### src/rtl/uart_pkg.sv
// Shared UART definitions: one-hot FSM encodings, parity mode codes and
// default oversampling rate, used by both the transmitter and the receiver.
package uart_pkg;

  localparam int N_STATES        = 5;
  localparam int N_TICKS_DEFAULT = 16;
  localparam int NB_DATA_MIN     = 5;

  localparam logic [N_STATES-1:0] ST_IDLE   = 5'b00001;
  localparam logic [N_STATES-1:0] ST_START  = 5'b00010;
  localparam logic [N_STATES-1:0] ST_DATA   = 5'b00100;
  localparam logic [N_STATES-1:0] ST_PARITY = 5'b01000;
  localparam logic [N_STATES-1:0] ST_STOP   = 5'b10000;

  // Code 2'b11 is not listed; both ends treat it as PAR_NONE.
  typedef enum logic [1:0] {
    PAR_NONE = 2'b00,
    PAR_EVEN = 2'b01,
    PAR_ODD  = 2'b10
  } parity_e;

endpackage

### src/rtl/uart_parity_gen.sv
// Masked parity of the low nb_data bits of a word; odd=1 inverts the result.
// Shared by the transmitter (generation) and the receiver (checking).
module uart_parity_gen #(
  parameter int NB_DATA = 8
) (
  input  logic [NB_DATA-1:0] data,
  input  logic [3:0]         nb_data,
  input  logic               odd,
  output logic               parity
);

  always_comb begin
    // NOTE: combinational logic uses blocking assignments, and the output gets a
    // default before the loop so every path assigns it and no latch is inferred.
    parity = odd;
    for (int i = 0; i < NB_DATA; i++) begin
      if (i < int'(nb_data)) parity = parity ^ data[i];
    end
  end

endmodule

### src/rtl/uart_tx_cfg.sv
// Run-time configurable UART transmitter (5..NB_DATA_MAX data bits, N/E/O parity,
// 1 or 2 stop bits). Define UART_TX_BREAK_EN to add the line-break request.
module uart_tx_cfg
  import uart_pkg::*;
#(
  parameter int NB_DATA_MAX     = 8,
  parameter int N_TICKS         = N_TICKS_DEFAULT,
  parameter int NB_TICK_COUNTER = $clog2(N_TICKS),
  parameter int NB_BIT_COUNTER  = $clog2(NB_DATA_MAX)
) (
  input  logic                   i_clock,
  input  logic                   i_reset_n,
  input  logic                   i_tick,
  input  logic [NB_DATA_MAX-1:0] i_data,
  input  logic                   i_valid,
  output logic                   o_ready,
  input  logic [3:0]             i_nb_data,
  input  logic [1:0]             i_parity,
  input  logic                   i_stop2,
  input  logic                   i_break,
  output logic                   o_tx,
  output logic                   o_busy,
  output logic                   o_done
);

  logic [N_STATES-1:0]        state;
  logic [NB_TICK_COUNTER-1:0] tick_cnt;
  logic [NB_BIT_COUNTER-1:0]  bit_cnt;
  logic [NB_BIT_COUNTER-1:0]  last_bit;
  logic [NB_DATA_MAX-1:0]     shift_reg;
  logic                       par_en;
  logic                       par_bit;
  logic                       stop2;
  logic                       tx_q;

  logic [3:0] nb_clamped;
  logic [3:0] nb_last;
  logic       par_calc;
  logic       break_req;
  logic       idle;
  logic       transfer;
  logic       tick_end;
  logic       stop_end;

  assign nb_clamped = (i_nb_data < 4'(NB_DATA_MIN) || i_nb_data > 4'(NB_DATA_MAX))
                      ? 4'(NB_DATA_MAX) : i_nb_data;
  assign nb_last    = nb_clamped - 4'd1;

  // Parity is resolved at accept time from the live inputs, so the shift
  // register is free to consume the word during the data phase.
  uart_parity_gen #(
    .NB_DATA (NB_DATA_MAX)
  ) u_parity (
    .data    (i_data),
    .nb_data (nb_clamped),
    .odd     (i_parity == PAR_ODD),
    .parity  (par_calc)
  );

`ifdef UART_TX_BREAK_EN
  assign break_req = i_break;
`else
  logic unused_break;
  assign unused_break = i_break;
  assign break_req    = 1'b0;
`endif

  assign idle     = (state == ST_IDLE);
  assign o_ready  = idle && !break_req;
  assign transfer = i_valid && o_ready;
  assign tick_end = i_tick && (tick_cnt == NB_TICK_COUNTER'(N_TICKS - 1));
  // The second stop bit reuses the bit counter as a stop-bit index.
  assign stop_end = (state == ST_STOP) && tick_end && (!stop2 || bit_cnt != '0);

  assign o_busy = !idle;
  assign o_done = stop_end;
  assign o_tx   = tx_q;

  // o_tx is loaded with the level of the state being entered, so the line
  // changes on the same edge as the state register.
  always_ff @(posedge i_clock) begin
    // NOTE: sequential state uses non-blocking assignments; later assignments in
    // this block intentionally override the generic tick-counter update.
    if (!i_reset_n) begin
      state     <= ST_IDLE;
      tick_cnt  <= '0;
      bit_cnt   <= '0;
      last_bit  <= '0;
      shift_reg <= '0;
      par_en    <= 1'b0;
      par_bit   <= 1'b0;
      stop2     <= 1'b0;
      tx_q      <= 1'b1;
    end else begin
      if (!idle && i_tick) begin
        tick_cnt <= tick_end ? '0 : tick_cnt + 1'b1;
      end

      case (state)
        ST_IDLE: begin
          tx_q <= !break_req;
          if (transfer) begin
            state     <= ST_START;
            tick_cnt  <= '0;
            bit_cnt   <= '0;
            shift_reg <= i_data;
            last_bit  <= nb_last[NB_BIT_COUNTER-1:0];
            par_en    <= (i_parity == PAR_EVEN) || (i_parity == PAR_ODD);
            par_bit   <= par_calc;
            stop2     <= i_stop2;
            tx_q      <= 1'b0;
          end
        end

        ST_START: begin
          if (tick_end) begin
            state   <= ST_DATA;
            bit_cnt <= '0;
            tx_q    <= shift_reg[0];
          end
        end

        ST_DATA: begin
          if (tick_end) begin
            if (bit_cnt == last_bit) begin
              bit_cnt <= '0;
              if (par_en) begin
                state <= ST_PARITY;
                tx_q  <= par_bit;
              end else begin
                state <= ST_STOP;
                tx_q  <= 1'b1;
              end
            end else begin
              bit_cnt   <= bit_cnt + 1'b1;
              shift_reg <= shift_reg >> 1;
              tx_q      <= shift_reg[1];
            end
          end
        end

        ST_PARITY: begin
          if (tick_end) begin
            state   <= ST_STOP;
            bit_cnt <= '0;
            tx_q    <= 1'b1;
          end
        end

        ST_STOP: begin
          tx_q <= 1'b1;
          if (stop_end) begin
            state   <= ST_IDLE;
            bit_cnt <= '0;
          end else if (tick_end) begin
            bit_cnt <= NB_BIT_COUNTER'(1);
          end
        end

        default: begin
          state    <= ST_IDLE;
          tick_cnt <= '0;
          bit_cnt  <= '0;
          tx_q     <= 1'b1;
        end
      endcase
    end
  end

endmodule

### config.mk
export PLATFORM = ihp-sg13g2
export DESIGN_NAME = uart_tx_cfg
export DESIGN_NICKNAME = d
export VERILOG_FILES = /design/src/rtl/uart_pkg.sv /design/src/rtl/uart_parity_gen.sv /design/src/rtl/uart_tx_cfg.sv
export SDC_FILE = /design/constraint.sdc
export NUM_CORES = 1
export LEC_CHECK = 0
export BUFFER_PORTS_ARGS = -buffer_cell sg13g2_buf_2
export CAP_MARGIN = 30
export CORE_MARGIN = 25
export CORE_UTILIZATION = 24
export CTS_CLUSTER_SIZE = 8
export DETAILED_ROUTE_END_ITERATION = 12
export PLACE_DENSITY_LB_ADDON = 0.2
export SLEW_MARGIN = 20
export SYNTH_ARGS = -nofsm -noshare
export SYNTH_HDL_FRONTEND = slang
export SYNTH_SLANG_ARGS = --single-unit
### constraint.sdc
create_clock -name i_clock -period 2.4 [get_ports i_clock]
set_clock_uncertainty 0.15 [all_clocks]
set_input_delay 0.6 -clock i_clock [delete_from_list [all_inputs] [get_ports i_clock]]
set_output_delay 0.6 -clock i_clock [all_outputs]
set_load 0.01 [all_outputs]
==> results of run 1 <==
## worst max-delay path by stage
stage / startpoint / endpoint / slack (ps)
3_3_place_gp: i_tick / shift_reg[1] / 370
3_5_place_dp: i_tick / shift_reg[1] / 360
5_1_grt: i_tick / o_done / 380
6_report: i_tick / o_done / 490
2_1_floorplan: i_tick / o_done / 570
4_1_cts: i_tick / o_done / 460
## area by class of cell
type                       instances  area, µm²  area share
timing repair buffer              33      279.4     0.07723
multi-input combinational        160       1686      0.4659
clock inverter                     1      5.443    0.001505
clock buffer                       5      72.58     0.02006
inverter                          10      56.25     0.01555
tie                               27      196.0     0.05416
sequential                        27       1323      0.3656
## synth_stat cells
cell | number | area [µm²]
tiehi | 1 | 7.258
and2_2 | 1 | 10.89
xnor2_1 | 11 | 159.7
nor2_1 | 28 | 203.2
inv_1 | 9 | 48.99
a21oi_1 | 11 | 99.79
xor2_1 | 3 | 43.55
a22oi_1 | 2 | 21.70
a21o_1 | 2 | 25.40
nand2_2 | 1 | 10.89
mux2_1 | 8 | 145.2
a221oi_1 | 1 | 14.52
and2_1 | 3 | 27.22
or4_1 | 1 | 14.52
and4_1 | 1 | 14.52
nand2b_2 | 2 | 29.03
and3_1 | 2 | 25.40
o21ai_1 | 15 | 136.1
mux2_2 | 2 | 39.92
nand2_1 | 13 | 94.35
nor3_2 | 9 | 147.0
nand2b_1 | 8 | 72.58
nor2b_2 | 2 | 25.40
buf_8 | 2 | 47.17
nand3_1 | 8 | 72.58
buf_1 | 4 | 29.03
nand4_1 | 2 | 21.77
dfrbpq_1 | 27 | 1323
inv_2 | 1 | 7.258
nor2b_1 | 11 | 99.79
or3_1 | 1 | 12.70
nand3b_1 | 2 | 25.40
nor4_1 | 1 | 10.89
nor3_1 | 9 | 81.65
## power by group through the flow
stage,Clock (µW),Sequential [µW],Combinational (µW)
finish,177,663,179
global route,207,664,201
CTS,189,662,181
detailed placement,0,671,180
global placement,0,671,179
floorplan,0,667,135
## metrics by stage
stage	hold WS [ps]	cells	setup slack, ps
global route	187.7	263	377.2
floorplan	127.6	230	567.5
finish	152.5	263	486.2
global placement	142.6	257	368.9
CTS	157.5	263	464.9
detailed placement	142.7	257	359.1
## per-layer routing
| metal | GRT usage | routed length, µm | vias to the layer above |
|---|---|---|---|
| Metal5 | 0 | 0 | - |
| Metal4 | 0 | 118 | 0 |
| Metal3 | 0.04762 | 2445 | 15 |
| Metal2 | 0.08032 | 3251 | 617 |
| Metal1 | - | - | 801 |
## tightest hold or removal path, delay by kind of cell, from the launching register on
kind / cells / cell delay [ps]
flops: 1 / 180
compound gates: 1 / 50
simple gates: 1 / 30
## logic make-up (layout without fill, tap and decap cells)
group	count (synthesis)	count (layout)	share of synthesized area
simple gates	105	105	0.3176
compound gates	31	31	0.09450
flops	27	27	0.4202
buf+inv	16	49	0.04208
xor+xnor	14	14	0.06455
mux	10	10	0.05879
other cells	1	27	0.002306
==> metrics, run 1 <==
initial core utilization=0.2524; pins over their fanout limit=0; slack of the worst reg-to-reg path=720 ps; hpwl dp=4682 µm; count of final max-slew check failures=0; Post-CTS Repair Setup Buffers=0; FP Rows=29; startpoint types=input pin; Hold Path Depth=2; CTS tree=done; worst flop-to-flop path startpoint=state[1]; Cells after Synth=204; post-CTS sizing=0; Crit path top cell by count=buf_2; Core Util, Final=0.2901; CTS buffer count=5; Power, Total=1019 µW; worst min path class=register to register; WP depth=5; PD cells=281.5 nW/µm²; clk buf depth=2; crit share post-route=0.7974; Unique masters post-synth=34; Clock Latency Late Sink=200 ps; DR vias/cell=5.449; tap cell count=0; Buf/Inv on CP=2; Synth Register Bits=27; combinational power share=0.176; status=finished, final reports clean; Max Cap Viol=0; Worst Path Required=1650 ps; CP max FO=3; worst slew pin tran=268.4 ps; clock root buffer=buf_4; commonest non-fill, non-tap cell in the layout=nor2_1; Area after DPL=3540 µm²; Yosys warning total=1; Sw Pwr=210.5 µW; via count=1,433; CORE AREA=12,470 µm²; Hold Fails Final Rpt=0; peak supply drop=4.064 mV; GRT Total Usage=0.03108; Die Y=164.5 µm; IO buf count=22; worst slew margin relative to its limit=0.8930; unrepaired setup endpoints after global routing=no; clock share of power=0.173; Hold Startpoint=stop2; Final nets=284; sequential area share after synthesis=0.4202; final count of negative-setup-slack endpoints=0; Mean Syn Cell Area=15.43 µm²; Reg2Reg Depth=9; TNS Setup=0 ps; final WL=5814 µm; Mapped Area=3148 µm²; Clk pin slew, worst setup/hold paths=50 ps; DRC viols=0; vias in the first global route=1,504; CP endpoint kind=output pin; DR pass1 iterations=4; Worst Setup Path Type=input pin to output pin; Routed Antenna Nets=0; global route total overflow=0; sequential fraction of design power=0.651; fmax=522.5 MHz; die width=164.5 µm; share of layout cells above drive strength 1=0.1711; clock sinks=27; first-pass GRT wire length=9223 µm; Tmin final=1914 ps; Slowest-stage cell, CP=nand4_1; Net Sw Frac=0.2067; RD Place Congestion=0.4870; Leak=0.5590 µW; largest net degree at the start of global routing=9; crit path DAT=1160 ps; WL per Instance=22.11 µm; Hold Path Sink=stop2; Largest delay share family, worst path=simple AND/OR/NAND/NOR gates; filler cell count=870; max FFs per register=8; initial antenna violation count=0; initial DRC count=71; htree depth=2; max incr delay on CP=150 ps; # diodes=0; most frequent cells in the layout=nor2_1 (28), dfrbpq_1 (27), tiehi (27), buf_2 (22), o21ai_1 (15); Int Pwr=807.5 µW; Ports=24; FF-to-FF End=shift_reg[1]; crit path cell chain=buf_2 > and2_2 > nand4_1 > nor3_1 > buf_2; post-route cell area=3618 µm²; CTS Hold Buffers Added=0; Area growth syn-to-layout=14.93%; DIE AREA=27,070 µm²
No activity file was read; power rests on OpenSTA's default activity.
==> run 2, diff against run 1 <==
==> constraint.sdc (replaced) <==
create_clock -name i_clock -period 1.9 [get_ports i_clock]
set_clock_uncertainty 0.15 [all_clocks]
set_input_delay 0.475 -clock i_clock [delete_from_list [all_inputs] [get_ports i_clock]]
set_output_delay 0.475 -clock i_clock [all_outputs]
set_load 0.01 [all_outputs]
==> run 2 against run 1 <==
  * Count of clock-buffer cells in the layout stayed put
  * Design area increased by 0.95%
  * Non-clock buffer count rose by 2
  * Worst hold slack better by 12 ps
  * Sequential share of layout area down 0.35 points
  * Via count increased by 1.2%
  * Core utilization rose by 0.28 points
  * Setup slack got worse by 330 ps
  * Critical endpoint unchanged
  * Clock power increased by 28%
==> metrics, run 2 (synthesis results as in run 1) <==
area of the multi-input gates=1686 µm²; DR vias/cell=5.472; Metal4 wire length=41 µm; crit path DAT=1120 ps; Hold Fails Final Rpt=0; vias in the first global route=1,574; Clk pin slew, worst setup/hold paths=50 ps; unrepaired setup endpoints after global routing=no; CP endpoint kind=output pin; htree depth=2; Area growth syn-to-layout=16.02%; Setup crit start=i_tick; GRT Total Usage=0.03093; CORE AREA=12,470 µm²; post-route cell area=3652 µm²; global route total overflow=0; Area after DPL=3574 µm²; Worst Path Required=1270 ps; Clock Latency Late Sink=200 ps; Post-CTS Repair Setup Buffers=0; worst flop-to-flop path startpoint=state[1]; PD cells=354.7 nW/µm²; Max Cap Viol=0; final count of negative-setup-slack endpoints=0; setup ws final=151.9 ps; Metal3 WL post-DR=2484 µm; DRC viols=0; initial core utilization=0.2524; via count=1,450; pins over their fanout limit=0; IO buf count=22; Reg2Reg Depth=7; DIE AREA=27,070 µm²; Hold Startpoint=stop2; Power, Total=1296 µW; Final nets=286; WL per Instance=21.60 µm; Routed Antenna Nets=0; die width=164.5 µm; CP max FO=5; Hold Path Depth=2; max FFs per register=8; final WL=5724 µm; CTS tree=done; clk buf depth=2; register area=1323 µm²; # diodes=0; pre-CTS setup slack=135.2 ps; TNS Setup=0 ps; Leak=0.5557 µW; Ports=24; Die Y=164.5 µm; filler cell count=884; Tmin final=1748 ps; most frequent cells in the layout=nor2_1 (28), dfrbpq_1 (27), tiehi (27), buf_2 (24), o21ai_1 (15); initial DRC count=64; FP Rows=29; detailed-routing wirelength on Metal2=3198 µm; count of final max-slew check failures=0; FF-to-FF End=bit_cnt[2]; largest net degree at the start of global routing=9; peak supply drop=1.629 mV; status=finished, final reports clean; worst min path class=register to register; CTS buffer count=5; Min Hold Slack=164.6 ps; CTS Hold Buffers Added=0; crit share post-route=0.9201; Worst Setup Path Type=input pin to output pin; Hold Path Sink=stop2; first-pass GRT wire length=9331 µm; DR pass1 iterations=3; RD Place Congestion=0.4794; slack of the worst reg-to-reg path=340 ps; startpoint types=input pin; clock root buffer=buf_4; post-CTS sizing=0; share of layout cells above drive strength 1=0.1811; clock sinks=27; initial antenna violation count=0; hpwl dp=4578 µm; worst slew pin tran=260.4 ps; worst slew margin relative to its limit=0.8962; commonest non-fill, non-tap cell in the layout=nor2_1; tap cell count=0; fmax=572.0 MHz
==> run 2: cell count changes in the layout (fill, tap and decap cells not counted), sizes merged <==
cell	delta
buf	+2
==> run 2: layout make-up <==
cell class,count,area share
clock buffers,5,0.01987
clock inverters,1,0.001490
inverters,10,0.01540
multi-input cells,160,0.4615
flip-flops and latches,27,0.3621
tie cells,27,0.05365
repair buffers,35,0.08594
==> run 2: worst max-delay path by stage <==
| stage | depth (start not counted) | slack (ps) | endpoint |
|---|---|---|---|
| 2_1_floorplan | 7 | 260 | shift_reg[4] |
| 3_3_place_gp | 6 | 130 | o_done |
| 3_5_place_dp | 6 | 140 | o_done |
| 4_1_cts | 6 | 130 | o_done |
| 5_1_grt | 6 | 70 | o_done |
| 6_report | 6 | 150 | o_done |
==> run 2: metal layers <==
metal	part of all wire	global-route usage
Metal3	0.43	0.04814
Metal4	0.0072	0
Metal5	0	0
Metal2	0.56	0.07896
==> run 2: report_power, final <==
| group | switching (µW) | internal [µW] |
|---|---|---|
| Clock | 126 | 99.2 |
| Combinational | 124 | 110 |
| Sequential | 17.7 | 819 |
| Total | 267 | 1030 |
==> run 2: metrics by stage <==
| step | util | cells |
|---|---|---|
| CTS | 0.2929 | 265 |
| global route | 0.2929 | 265 |
| global placement | 0.2866 | 259 |
| floorplan | - | 230 |
| detailed placement | 0.2866 | 259 |
| finish | 0.2929 | 265 |
==> run 2: worst max-delay path: stages <==
cell	delay, ps
buf_2	60
and2_2	100
nand4_1	110
buf_1	130
nor3_1	130
buf_2	120
==> run 3, diff against run 2 <==
--- a/config.mk
+++ b/config.mk
@@ -15,4 +15,5 @@
 export SLEW_MARGIN = 20
 export SYNTH_ARGS = -nofsm -noshare
 export SYNTH_HDL_FRONTEND = slang
+export SYNTH_HIERARCHICAL = 1
 export SYNTH_SLANG_ARGS = --single-unit
==> run 3 against run 2 <==
  * Non-clock buffer count grew 12
  * Synthesized cell count is 19% higher
  * Clock power is essentially flat
  * Largest cell class unchanged
  * Core utilization fell by 1.1 points
==> metrics, run 3 <==
Cells after Synth=242; vias in the first global route=1,870; die width=171.8 µm; CTS tree=done; global route total overflow=0; unrepaired setup endpoints after global routing=no; Mean Syn Cell Area=14.70 µm²; CP endpoint kind=register; Area growth syn-to-layout=12.24%; Ports=24; initial antenna violation count=0; CORE AREA=14,170 µm²; top post-synthesis cells by area=dfrbpq_1 (37%), o21ai_1 (5.6%), nand2_1 (5.5%); most frequent cells in the layout=nand2_1 (27), dfrbpq_1 (27), tiehi (27), buf_1 (24), buf_2 (23); DR pass1 iterations=4; initial core utilization=0.2510; worst slew margin relative to its limit=0.8747; Top FF cell, synth=dfrbpq_1; startpoint types=input pin; Core Util, Final=0.2817; Worst Setup Path Type=input pin to register; max FFs per register=8; worst slew pin tran=314.2 ps; WL per Instance=23.97 µm; fmax=575.8 MHz; PD cells=314.8 nW/µm²; GRT Total Usage=0.03533; final WL=7383 µm; sequential area share after synthesis=0.3718; htree depth=2; final count of negative-setup-slack endpoints=0; Max Cap Viol=0; crit share post-route=0.9141; Tmin final=1737 ps; via count=1,821; DRC viols=0; Mapped Area=3558 µm²; Worst Path Required=1830 ps; crit path DAT=1660 ps; largest net degree at the start of global routing=9; pins over their fanout limit=0; Die Y=171.8 µm; post-route cell area=3993 µm²; Yosys warning total=4; Min Hold Slack=145.7 ps; hpwl dp=5898 µm; CTS buffer count=5; clk buf depth=2; CTS Hold Buffers Added=0; clock root buffer=buf_4; first-pass GRT wire length=11,810 µm; Synth top area share=0.3718; count of final max-slew check failures=0; synth cell count leaders=dfrbpq_1 (27), nand2_1 (27), o21ai_1 (22); share of layout cells above drive strength 1=0.1461; # diodes=0; Final nets=329; Routed Antenna Nets=0; cell taking the most area after synthesis=dfrbpq_1; Clk pin slew, worst setup/hold paths=50 ps; IO buf count=22; worst min path class=register to register; CP max FO=3; Hold Fails Final Rpt=0; Clock Latency Late Sink=200 ps; initial DRC count=76; Leak=0.6440 µW; clock sinks=27; DIE AREA=29,500 µm²; Post-CTS Repair Setup Buffers=0; peak supply drop=2.412 mV; FP Rows=31; Unique masters post-synth=35; tap cell count=0; RD Place Congestion=0.5123; Synth Register Bits=27; status=finished, final reports clean; DR vias/cell=5.912; Area after DPL=3910 µm²
==> run 3: cell types whose count changed after synthesis, sizes merged, moves of 7 or more <==
cell / before / now
nand4: 2 / 12
nand2: 14 / 29
o21ai: 15 / 22
nor2: 28 / 20
buf: 6 / 13
nor3: 18 / 10
==> run 3: critical path: stages <==
cell and delay, ps:
buf_2 50, nor2b_1 120, and2_1 130, nor2_2 50, buf_1 80, nor3_2 80
nand2b_1 80, xnor2_1 90, xnor2_1 110, xnor2_1 110, xor2_1 140, nand2_1 70
a21oi_1 70
==> run 3: cell type report <==
class                   instances  area [µm²]
clock inverters                 1       5.443
inverters                      11       59.88
multi-input cells             190        1954
flip-flops and latches         27        1323
tie cells                      27       196.0
clock buffers                   5       72.58
repair buffers                 47       382.8
fillers                       999       10180
==> run 3: worst paths after layout <==
path,startpoint,to,slack (ps),depth (start not counted)
setup / recovery,i_nb_data[2],par_bit,160,13
hold / removal,shift_reg[4],shift_reg[4],150,2
setup reg to reg,state[0],shift_reg[5],410,6
hold reg to reg,shift_reg[4],shift_reg[4],150,2
==> run 3: cells by family after synthesis <==
group,count (synthesis),synth area share
other cells,1,0.002040
flops,27,0.3718
compound gates,50,0.1423
buf+inv,24,0.07904
simple gates,118,0.3034
xor+xnor,14,0.05711
mux,8,0.04437
==> run 3: repair_timing <==
| action | 4_1_cts | 5_1_grt |
|---|---|---|
| endpoints found under the hold margin | 0 | 0 |
| endpoints found under the setup margin | 0 | 1 |
| resized for setup | 0 | 2 |
==> run 3: stage by stage <==
stage	setup TNS [ps]	total power [µW]	setup WS, ps	std cells
finish	0	1257	163.3	308
global route	0	1319	4.512	308
CTS	0	1271	129.4	308
detailed placement	-83.77	1042	-83.77	302
global placement	-68.39	1042	-68.39	302
floorplan	0	985.2	18.44	268
==> run 3: report_power, final <==
part / switching (µW) / internal [µW]
clock network: 127 / 99.2
registers: 16.0 / 805
logic: 121 / 88.1
==> run 3: routing by layer <==
metal | global-route usage | vias to the layer above | wire, µm
Metal4 | 0 | 0 | 126
Metal1 | - | 968 | -
Metal5 | 0 | - | 0
Metal3 | 0.06118 | 23 | 3593
Metal2 | 0.08217 | 830 | 3664
